## config.mk

```make
export PLATFORM = ihp-sg13g2
export DESIGN_NAME = periph_bus_arbiter
export DESIGN_NICKNAME = d
export VERILOG_FILES = /design/src/rtl/periph_bus_arbiter.sv
export SDC_FILE = /design/constraint.sdc
export NUM_CORES = 1
export LEC_CHECK = 0
export BUFFER_PORTS_ARGS = -buffer_cell sg13g2_buf_4
export CAP_MARGIN = 25
export CORE_AREA = 20 20 183 138
export DETAILED_ROUTE_END_ITERATION = 10
export DIE_AREA = 0 0 203 158
export PLACE_DENSITY = 0.83
export RECOVER_POWER = 50
export SETUP_SLACK_MARGIN = 0.02
export SKIP_CTS_REPAIR_TIMING = 1
export SYNTH_ARGS = -nofsm -noshare
export SYNTH_HDL_FRONTEND = slang
export SYNTH_SLANG_ARGS = --single-unit
```

## constraint.sdc

```tcl
create_clock -name clk -period 8.2 [get_ports clk]
set_input_delay 2.05 -clock clk [delete_from_list [all_inputs] [get_ports clk]]
set_output_delay 2.05 -clock clk [all_outputs]
set_load 0.01 [all_outputs]
```

## src/rtl/periph_bus_arbiter.sv

```systemverilog
// periph_bus_arbiter: round-robin two-master arbiter that runs each peripheral access as a fixed-length transaction.
module periph_bus_arbiter #(
    parameter int WAIT_CYCLES = 2
) (
    input  logic        clk,
    input  logic        rst,
    input  logic        m0_req,
    input  logic [31:0] m0_addr,
    input  logic [31:0] m0_wd,
    input  logic        m0_we,
    output logic        m0_gnt,
    output logic        m0_ack,
    output logic [31:0] m0_rd,
    input  logic        m1_req,
    input  logic [31:0] m1_addr,
    input  logic [31:0] m1_wd,
    input  logic        m1_we,
    output logic        m1_gnt,
    output logic        m1_ack,
    output logic [31:0] m1_rd,
    output logic [31:0] bus_wa,
    output logic [31:0] bus_wd,
    output logic        bus_we,
    input  logic [31:0] bus_rd,
    output logic        busy
);
    typedef enum logic [1:0] {IDLE, ACCESS, DONE} state_t;
    localparam logic [3:0] CNT_INIT = 4'(WAIT_CYCLES - 1);
    state_t      state, state_nx;
    logic [3:0]  cnt, cnt_nx;
    logic        owner, owner_nx, last_gnt, last_gnt_nx, we_q, we_nx, pick;
    logic [31:0] addr_q, addr_nx, wd_q, wd_nx, rd_q, rd_nx;
    always_ff @(posedge clk or posedge rst) begin
        if (rst) begin
            state    <= IDLE;
            cnt      <= '0;
            owner    <= 1'b0;
            last_gnt <= 1'b1;
            we_q     <= 1'b0;
            addr_q   <= '0;
            wd_q     <= '0;
            rd_q     <= '0;
        end else begin
            state    <= state_nx;
            cnt      <= cnt_nx;
            owner    <= owner_nx;
            last_gnt <= last_gnt_nx;
            we_q     <= we_nx;
            addr_q   <= addr_nx;
            wd_q     <= wd_nx;
            rd_q     <= rd_nx;
        end
    end
    // on a tie the master that did not win last time gets the bus
    assign pick = (m0_req && m1_req) ? ~last_gnt : m1_req;
    always_comb begin
        state_nx    = state;
        cnt_nx      = cnt;
        owner_nx    = owner;
        last_gnt_nx = last_gnt;
        we_nx       = we_q;
        addr_nx     = addr_q;
        wd_nx       = wd_q;
        rd_nx       = rd_q;
        case (state)
            IDLE: if (m0_req || m1_req) begin
                state_nx    = ACCESS;
                owner_nx    = pick;
                last_gnt_nx = pick;
                addr_nx     = pick ? m1_addr : m0_addr;
                wd_nx       = pick ? m1_wd : m0_wd;
                we_nx       = pick ? m1_we : m0_we;
                cnt_nx      = CNT_INIT;
            end
            ACCESS: if (cnt == 4'd0) begin
                state_nx = DONE;
                rd_nx    = bus_rd;
            end else begin
                cnt_nx = cnt - 4'd1;
            end
            DONE:    state_nx = IDLE;
            default: state_nx = IDLE;
        endcase
    end
    assign busy   = state != IDLE;
    assign bus_wa = (state == ACCESS) ? addr_q : '0;
    assign bus_wd = (state == ACCESS) ? wd_q : '0;
    assign bus_we = (state == ACCESS) && we_q && (cnt == 4'd0);
    assign m0_gnt = busy && !owner;
    assign m1_gnt = busy && owner;
    assign m0_ack = (state == DONE) && !owner;
    assign m1_ack = (state == DONE) && owner;
    assign m0_rd  = rd_q;
    assign m1_rd  = rd_q;
endmodule

```

Yosys cells after proc, flatten, opt, wreduce, memory -nomap -nowiden
Cells that the tools add are included.
{"block": "word_totals", "register_bits": 105, "output_inout_bits": 134, "elab_cells": 44}
{"block": "classes", "bitwise": 1, "mux": 12, "add_sub_neg": 1, "n_eq_ne": 5, "reduce_logical": 17}
{"operator": "$mux W32", "count": 4}
{"operator": "$mux W4", "count": 2}
{"operator": "$pmux W4 S2", "count": 1}
{"operator": "$logic_and A1 B1 Y1", "count": 7}
{"operator": "$ne A2 B2 Y1 const B", "count": 3}
{"operator": "$reduce_and A2 Y1", "count": 3}
{"operator": "$logic_not A4 Y1", "count": 1}
{"operator": "$mux W2", "count": 2}
{"operator": "$pmux W2 S2", "count": 1}
{"operator": "$reduce_bool A2 Y1", "count": 2}
{"operator": "$sub A4 B1 Y4 const B", "count": 1}
{"operator": "$reduce_and A3 Y1", "count": 1}
{"operator": "$eq A2 B1 Y1 const B", "count": 1}
{"operator": "$eq A2 B2 Y1 const B", "count": 1}
{"operator": "$logic_not A2 Y1", "count": 1}
{"operator": "$mux W1", "count": 2}
{"operator": "$logic_not A1 Y1", "count": 1}
{"operator": "$logic_or A1 B1 Y1", "count": 1}
{"operator": "$not A1 Y1", "count": 1}

Logic depth before layout (Yosys ltp)
Gate-level depths: netlist of the first run.
{"block": "logic_depth", "ltp_word": 3, "ltp_mapped": 7, "depth_no_buf": 4}

Worst setup path before layout of the first run
OpenSTA, ideal clock, no wires.
{"block": "synth_path", "path_kind": "register to output", "from": "register cnt[0]", "to": "output bus_we", "required_time_ps": 6150, "arrival_time_ps": 825, "stages_incl_launch_ff": 7, "n_path_buf": 2, "path_slack_ps": 5325, "cell_sequence": "dfrbpq_1 nor3_2 nor2b_2 and2_2 buf_16 buf_16 and2_1"}
{"block": "synth_via", "elab_chain_cells": 2}
{"element": "start: declaration", "line_no": "30", "rtl": "logic [3:0] cnt, cnt_nx;"}
{"element": "start signal: assignment", "line_no": "45", "rtl": "cnt <= cnt_nx;"}
{"element": "$logic_not A4 Y1", "line_no": "88", "rtl": "assign bus_we = (state == ACCESS) && we_q && (cnt == 4'd0);"}
{"element": "$logic_and A1 B1 Y1", "line_no": "88"}
{"element": "end: declaration", "line_no": "23", "rtl": "output logic bus_we,"}
No other way between the ends.

Final worst setup path of the first run
{"block": "layout_path", "from": "register state[0]", "to": "output bus_wa[7]"}
{"block": "layout_via", "elab_chain_cells": 2}
{"element": "start: declaration", "line_no": "29", "rtl": "state_t state, state_nx;"}
{"element": "start signal: assignment", "line_no": "44", "rtl": "state <= state_nx;"}
{"element": "$eq A2 B1 Y1", "line_no": "86", "rtl": "assign bus_wa = (state == ACCESS) ? addr_q : '0;"}
{"element": "$mux W32", "line_no": "86"}
{"element": "end: declaration", "line_no": "21", "rtl": "output logic [31:0] bus_wa,"}
No other way between the ends.

==> metrics, run 1 <==
most common cell after layout, fill and taps aside buf_4; fillers 775; critical path startpoint category register; area of the multi-input gates between 3000 and 4000 um^2; worst endpoint required time 6150 ps; post-route ant nets 0; vias in the first global route about 5100; hpwl dp 22.2 mm; drt pass-1 iters 4; pwr dens about 180 nW/um^2; Max FO, Critical Path 8; Final period util 0.471; final hold vios 0; Leak Pwr roughly 440 nW; flops & latches, synth 105; Yosys cell types 27; number of H-tree levels 4; tap cell count 0; Top FF cell, synth dfrbpq_1; Psw approximately 680 uW; relative slew slack 0.902; share of layout cells above drive strength 1 0.288; TritonCTS clock tree done; final setup TNS 0 ps; antenna cells 0; port bufs ~300; most frequent cells in the layout 211 x buf_4, 133 x nand2_1, 105 x dfrbpq_1; Achievable Freq 259 MHz; CTS Buf Count 17; largest net degree at the start of global routing 17; Final Setup Violations 0; Mapped Avg Cell Area around 18 um^2; Final Net Count a little under 1000; post-synth net total ~670; worst slew pin tran around 250 ps; top post-synthesis cells by area dfrbpq_1 56%, nand2_1 11%, a22oi_1 7.8%, and2_1 6.5%, mux2_1 5.6%; initial core utilization 0.494; Core ar. 18500 um^2; register area share after synthesis 0.564; synthesized netlist cell count about 500; GRT Total Usage 0.109; failing checks fanout limit; total of max-cap violations 0; FF+latch area 5140 um^2; Area Growth Syn to Fin 49.2%; Clk pwr share 0.179; antenna violations before repair 0; Reg clk slew, reported paths 30 ps; Crit Path Category reg -> out; status complete, but fails checks; clk buf depth 2; cell taking the most area after synthesis dfrbpq_1; total power approximately 2.5 mW; internal power about 1.8 mW; DRT iter0 DRCs between 200 and 300; first-pass GRT wire length roughly 40 mm; # IOs 300; Avg WL per Cell approximately 33 um; height of the die between 150 and 200 um; post-detailed-routing wire length ~27 mm; via count roughly 4700; Logic pwr share 0.362; RSZ-0062 raised after global routing no; row count 30; Die Wd approximately 200 um; clk sinks 105; VDD IR max ~1.5 mV; crit path DAT between 1500 and 2000 ps; max-fanout violation count 1; GRT overflow 0; total number of yosys warnings 1; post-layout util 0.738; DRC viols 0; switching share of power 0.274; synthesized area roughly 9100 um^2; gpl congestion 0.614; crit path capture type output port; sequential share of power 0.459; Die Footprint ~32000 um^2; top cell type's share of synthesized area 0.564; Root Driver buf_8; via/cell ratio ~5.7; worst min-delay path class reg -> reg; min Tclk post-route ~3900 ps; fin. max-slew vios 0; Clk Latency, worst-skew pair roughly 290 ps; final setup skew about 6.5 ps
-- flip-flops by register name, indices dropped and copies added (netlist names) --
signal,count
addr_q,32
m0_rd,32
wd_q,32
cnt,4
state,2
last_gnt,1
owner,1
we_q,1
-- metrics by stage --
| step | instances | area [um^2] | hold slack [ps] | setup slack [ps] |
|---|---|---|---|---|
| 6_report | 816 | 13600 | 317 | 4340 |
| 5_1_grt | 816 | 13600 | 330 | 4170 |
| 4_1_cts | 816 | 13900 | 317 | 4290 |
| 3_5_place_dp | 792 | 13100 | 308 | 4620 |
| 3_3_place_gp | 792 | 13100 | 298 | 4710 |
| 2_1_floorplan | 502 | 9120 | 288 | 4140 |
-- critical path, stage by stage, from the launching register on --
cell	delay, ps
dfrbpq_1	230
nor2b_1	240
buf_1	180
buf_1	180
buf_1	220
buf_1	220
and2_1	150
buf_4	100
-- cell type report --
| cell class | count | area share |
|---|---|---|
| timing repair buffer | 358 | 0.331 |
| inverter | 4 | 0.00160 |
| multi-input combinational | 325 | 0.232 |
| clock inverter | 7 | 0.00280 |
| clock buffer | 17 | 0.0550 |
| sequential | 105 | 0.378 |
-- final timing paths --
kind | startpoint | to | slack [ps] | cells past startpoint
setup / recovery | state[0] | bus_wa[7] | 4340 | 7
hold / removal | wd_q[22] | wd_q[22] | 320 | 2
setup reg to reg | state[0] | m0_rd[30] | 6290 | 6
hold reg to reg | wd_q[22] | wd_q[22] | 320 | 2
max in group asynchronous | rst | wd_q[19] | 5190 | 5
min in group asynchronous | rst | m0_rd[1] | 2260 | 2
-- metal layers --
metal | wire length [um] | global-route usage | up-vias
Metal5 | 0 | 0 | -
Metal4 | 331 | 0 | 0
Metal3 | 11700 | 0.169 | 61
Metal2 | 14700 | 0.282 | 2262
Metal1 | - | - | 2360
-- synthesized netlist by cell type (2+ instances only) --
library cell	count
nand2_1	133
dfrbpq_1	105
a22oi_1	66
and2_1	65
buf_1	46
mux2_1	28
buf_2	7
buf_8	7
nand3_1	6
buf_16	4
buf_4	4
inv_1	4
mux2_2	4
and3_1	3
nor2_1	3
o21ai_1	3
a21o_1	2
nor2b_1	2
nor3_1	2
-- power groups by stage --
stage          Clock, mW  Combinational [mW]  Sequential [mW]
6_report           0.443               0.894             1.13
5_1_grt            0.464               0.970             1.15
4_1_cts            0.448               0.963             1.15
3_5_place_dp           0               0.954             1.15
3_3_place_gp           0               0.922             1.14
2_1_floorplan          0               0.523             1.13
-- kinds of logic after synthesis --
| logic type | count (synthesis) | share of synthesized area |
|---|---|---|
| AO/OA/AOI/OAI | 71 | 0.0843 |
| buffers and inverters | 72 | 0.0903 |
| flip-flops | 105 | 0.564 |
| multiplexers | 32 | 0.0644 |
| AND/OR/NAND/NOR | 222 | 0.197 |
(Power assumes the default switching activity.)
==> inputs of run 2 (changes only) <==
CORE_AREA = 20 20 188 141   (was 20 20 183 138)
DIE_AREA = 0 0 208 161   (was 0 0 203 158)
PLACE_DENSITY = 0.79   (was 0.83)
clock period = 4 ns   (was 8.2 ns; I/O delays follow)
==> run 2 against run 1 <==
Against the previous run:
- sequential power grew 110%
- the flow still finishes with violations (fanout limit)
- sequential share of layout area shrank 0.12 points
- die area grew 4.4%
- cell count grew 0.25%
- non-clock buffer count grew 2
- global-route usage shrank 0.76 points
- critical endpoint is now bus_wd[18]
- highest routed layer unchanged
- clock-buffer cell count is the same
- clock power grew 100%
- largest power group unchanged
- critical path depth is the same
- combinational power grew 110%
- clock skew is essentially flat
- setup slack lost 3100 ps
==> metrics, run 2 (synthesized netlist as in run 1, its figures left out) <==
pwr dens around 370 nW/um^2; final setup skew 6.26 ps; clk sinks about 110; antenna violations before repair 0; GRT overflow 0; Hold Path Stages 2; post-detailed-routing wire length 26.2 mm; Crit Path Category reg -> out; Area Growth Syn to Fin 49.7%; initial core utilization 0.465; Metal3 routed WL 11.7 mm; switching share of power 0.271; Max FO, Critical Path 8; Leak Pwr between 500 and 600 nW; post-route ant nets 0; Final Cell Area about 14000 um^2; Achievable Freq roughly 370 MHz; Root Driver buf_8; final setup TNS 0 ps; TritonCTS clock tree done; clk buf depth 2; max-fanout violation count 1; tap cell count 0; # IOs 300; port bufs between 200 and 300; FF+latch area just over 5000 um^2; max incr delay on CP 300 ps; grt Metal4 use 0; internal power roughly 3.7 mW; Logic pwr share 0.363; DRC viols 0; Min-Delay Endpoint addr_q[21]; Top delay family on crit path buffers and inverters; worst hold start addr_q[21]; Clk Latency, worst-skew pair 290 ps; via count 4652; Critical Path Start state[0]; Psw between 1 and 1.5 mW; share of layout cells above drive strength 1 0.313; Avg WL per Cell around 32 um; RSZ-0062 raised after global routing no; Final Setup Violations 0; gpl congestion around 0.6; relative slew slack 0.886; CP bufs+invs 5; Most common cell on crit path buf_1; reg2reg start state[0]; crit path DAT 1730 ps; height of the die 161 um; vias in the first global route 4937; failing checks fanout limit; Reg2Reg Depth 5; antenna cells 0; crit path cell chain nor2b_1 > buf_1 > buf_1 > buf_1 > buf_1 > and2_1 > buf_4; sequential share of power 0.458; Final period util 0.683; DRT iter0 DRCs about 260; min Tclk post-route 2730 ps; largest net degree at the start of global routing 17; Reg clk slew, reported paths 30 ps; Min Hold Slack between 300 and 400 ps; final hold vios 0; worst min-delay path class reg -> reg; Core ar. between 15000 and 20000 um^2; row count 31; Final Net Count 979; GRT Metal2 Usage 0.252; Metal2 wire length ~14 mm; Metal4 Wirelength 256 um; fillers 878; Clk pwr share 0.179; R2R setup slack 2350 ps; crit path capture type output port; FF-to-FF End m0_rd[4]; Die Wd 208 um; slowest cell on the critical path nor2b_1; Die Footprint roughly 33000 um^2; via/cell ratio around 5.7; most common cell after layout, fill and taps aside buf_4; Stages on worst setup path 7; number of H-tree levels 4; worst slew pin tran 285 ps; area of the multi-input gates between 3000 and 4000 um^2; GRT Metal3 Usage 0.162; drt pass-1 iters 4; worst endpoint required time approximately 3000 ps; total of max-cap violations 0; fin. max-slew vios 0; GRT Total Usage 0.101; status complete, but fails checks; hpwl dp roughly 22 mm; CTS Buf Count 17; most frequent cells in the layout 232 x buf_4, 133 x nand2_1, 105 x dfrbpq_1; VDD IR max 5.31 mV; GRT Max-Usage Layer Metal2; post-placement cell area 13100 um^2; first-pass GRT wire length roughly 38 mm; critical path startpoint category register; post-layout util 0.696
## run 2: cell types whose count changed in the layout (fill, tap and decap cells not counted), sizes merged
cell	change
dlygate4sd2	-17
buf	+19
## run 2: stage by stage
step                instances  power, mW  worst slack [ps]
floorplan                 502       3.38               987
global placement          794       4.25              1650
detailed placement        794       4.31              1570
CTS                       818       5.23              1240
global route              818       5.29              1100
finish                    818       5.06              1270
## run 2: power by group through the flow
stage | clock network [mW] | registers (mW) | logic (mW)
after global routing | 0.951 | 2.36 | 1.99
after floorplan | 0 | 2.31 | 1.07
after CTS | 0.917 | 2.34 | 1.97
after global placement | 0 | 2.34 | 1.91
final | 0.904 | 2.32 | 1.84
after detailed placement | 0 | 2.35 | 1.96
## run 2: area by class of cell
cell class,instances,share of cell area
clock buffers,17,0.0549
repair buffers,360,0.333
clock inverters,7,0.00279
flip-flops and latches,105,0.377
multi-input cells,325,0.231
inverters,4,0.00159
## run 2: worst max-delay path by stage
stage / endpoint
after global placement: bus_wd[10]
after global routing: bus_wd[18]
after floorplan: addr_q[0]
after detailed placement: bus_wd[17]
final: bus_wd[18]
after CTS: bus_wd[18]
## run 2: tightest hold or removal path: cells and delay by family, from the launching register on
family          cells  cell delay [ps]
compound gates      1               60
flops               1              180
simple gates        1               40
## run 2: per-layer routing
layer	up-vias	part of all wire
Metal5	-	0
Metal3	54	0.45
Metal2	2232	0.54
Metal1	2366	-
Metal4	0	0.0098
==> inputs of run 3 (changes only) <==
CORE_AREA = 20 20 198 148   (was 20 20 188 141)
DIE_AREA = 0 0 218 168   (was 0 0 208 161)
PLACE_DENSITY = 0.74   (was 0.79)
clock period = 2.25 ns   (was 4 ns; I/O delays follow)
==> run 3 against run 2 <==
Against the previous run:
- highest routed layer unchanged
- non-clock buffer count is 7 higher
- die area increased by 9.4%
- first-iteration DRC count shrank 16%
- the run still ends with fanout limit unresolved
- combinational power is 83% higher
- clock-buffer cell count is the same
==> metrics, run 3 (synthesized netlist as in run 1, its figures left out) <==
crit path cell chain nor2b_1 > buf_1 > buf_1 > and2_1 > buf_4; clk buf depth 2; relative slew slack 0.834; final setup TNS 0 ps; Clk Latency, worst-skew pair around 290 ps; TritonCTS clock tree done; hpwl dp roughly 23 mm; DRT iter0 DRCs 214; Crit Path Category reg -> out; reg2reg start state[0]; via count ~4500; worst hold start addr_q[13]; status complete, but fails checks; Max FO, Critical Path 8; final hold vios 0; post-detailed-routing wire length around 26 mm; drt pass-1 iters 4; Die Footprint between 30000 and 40000 um^2; most common cell after layout, fill and taps aside buf_4; initial core utilization 0.412; Min Hold Slack between 300 and 400 ps; failing checks fanout limit; Final Setup Violations 0; Worst Slack Setup Final ~280 ps; largest net degree at the start of global routing 17; Leak Pwr ~650 nW; R2R setup slack 690 ps; max-fanout violation count 1; slowest cell on the critical path nor2b_1; via/cell ratio roughly 5.5; row count 33; most frequent cells in the layout 239 x buf_4, 133 x nand2_1, 105 x dfrbpq_1; Die Wd 218 um; Hold Path Stages 2; GRT Total Usage 0.0953; number of H-tree levels 4; vias in the first global route around 5000; min Tclk post-route 1970 ps; Avg WL per Cell between 30 and 40 um; Root Driver buf_8; critical path startpoint category register; total of max-cap violations 0; fin. max-slew vios 0; DRC viols 0; Critical Path Start state[0]; final setup skew between 4 and 5 ps; GRT overflow 0; port bufs around 300; worst endpoint required time around 1700 ps; pwr dens between 600 and 700 nW/um^2; CP bufs+invs 3; crit path DAT around 1400 ps; share of layout cells above drive strength 1 0.321; Core ar. approximately 22000 um^2; Top delay family on crit path buffers and inverters; height of the die approximately 170 um; Min-Delay Endpoint addr_q[13]; tap cell count 0; Final Net Count around 990; max incr delay on CP roughly 240 ps; clk sinks 105; worst min-delay path class reg -> reg; Reg clk slew, reported paths ~30 ps; Reg2Reg Depth 5; FF-to-FF End m0_rd[16]; Final period util 0.875; first-pass GRT wire length between 30 and 40 mm; Area Growth Syn to Fin 51.9%; # IOs 300; RSZ-0062 raised after global routing no; VDD IR max between 10 and 15 mV; gpl congestion about 0.62; crit path capture type output port; antenna cells 0; Achievable Freq 508 MHz; Most common cell on crit path buf_1; CTS Buf Count 17; antenna violations before repair 0; dpl ws between 500 and 600 ps; post-route ant nets 0; worst slew pin tran 416 ps
## run 3: cell count changes in the layout (fill, tap and decap cells not counted)
cell,change
buf_1,-16
buf_2,+3
buf_4,+7
dlygate4sd2_1,+13
nor2_1,+1
nor2_2,-1
## run 3: worst max path at each step
| stage | endpoint | slack [ps] | depth (start not counted) |
|---|---|---|---|
| floorplan | addr_q[0] | 560 | 1 |
| global placement | cnt[0] | 620 | 6 |
| detailed placement | bus_wa[29] | 570 | 5 |
| CTS | bus_wa[29] | 250 | 5 |
| global route | bus_wd[22] | 160 | 5 |
| finish | bus_wa[11] | 280 | 5 |
## run 3: through the flow
| step | util | cell area [um^2] | total power [mW] | std cells |
|---|---|---|---|---|
| after global routing | 0.625 | 13900 | 9.55 | 825 |
| after global placement | 0.595 | 13200 | 7.62 | 801 |
| after CTS | 0.630 | 14000 | 9.35 | 825 |
| final | 0.625 | 13900 | 9.09 | 825 |
| after detailed placement | 0.595 | 13200 | 7.72 | 801 |
| after floorplan | - | 9130 | 6.00 | 502 |
## run 3: worst min-delay path, cell delays in order (launching register included)
cell and delay [ps]:
dfrbpq_1 180, a22oi_1 60, nand2_1 40
## run 3: area by class of cell
cell class	instances	area (um^2)
multi-input combinational	325	3150
sequential	105	5140
clock buffer	17	749
clock inverter	7	38.1
timing repair buffer	367	4750
fill	1105	8300
inverter	4	21.8
## run 3: layer usage
metal	vias to the layer above	wire length, um	share of wire	global-route usage
Metal4	0	492	0.019	0.00170
Metal3	53	11800	0.45	0.154
Metal2	2089	14100	0.53	0.235
Metal5	-	0	0	0
Metal1	2390	-	-	-
## run 3: power by group
group | total, mW | switching [mW] | internal, mW
combinational | 3.36 | 1.56 | 1.80
sequential | 4.13 | 0.347 | 3.78
clock | 1.61 | 0.534 | 1.07
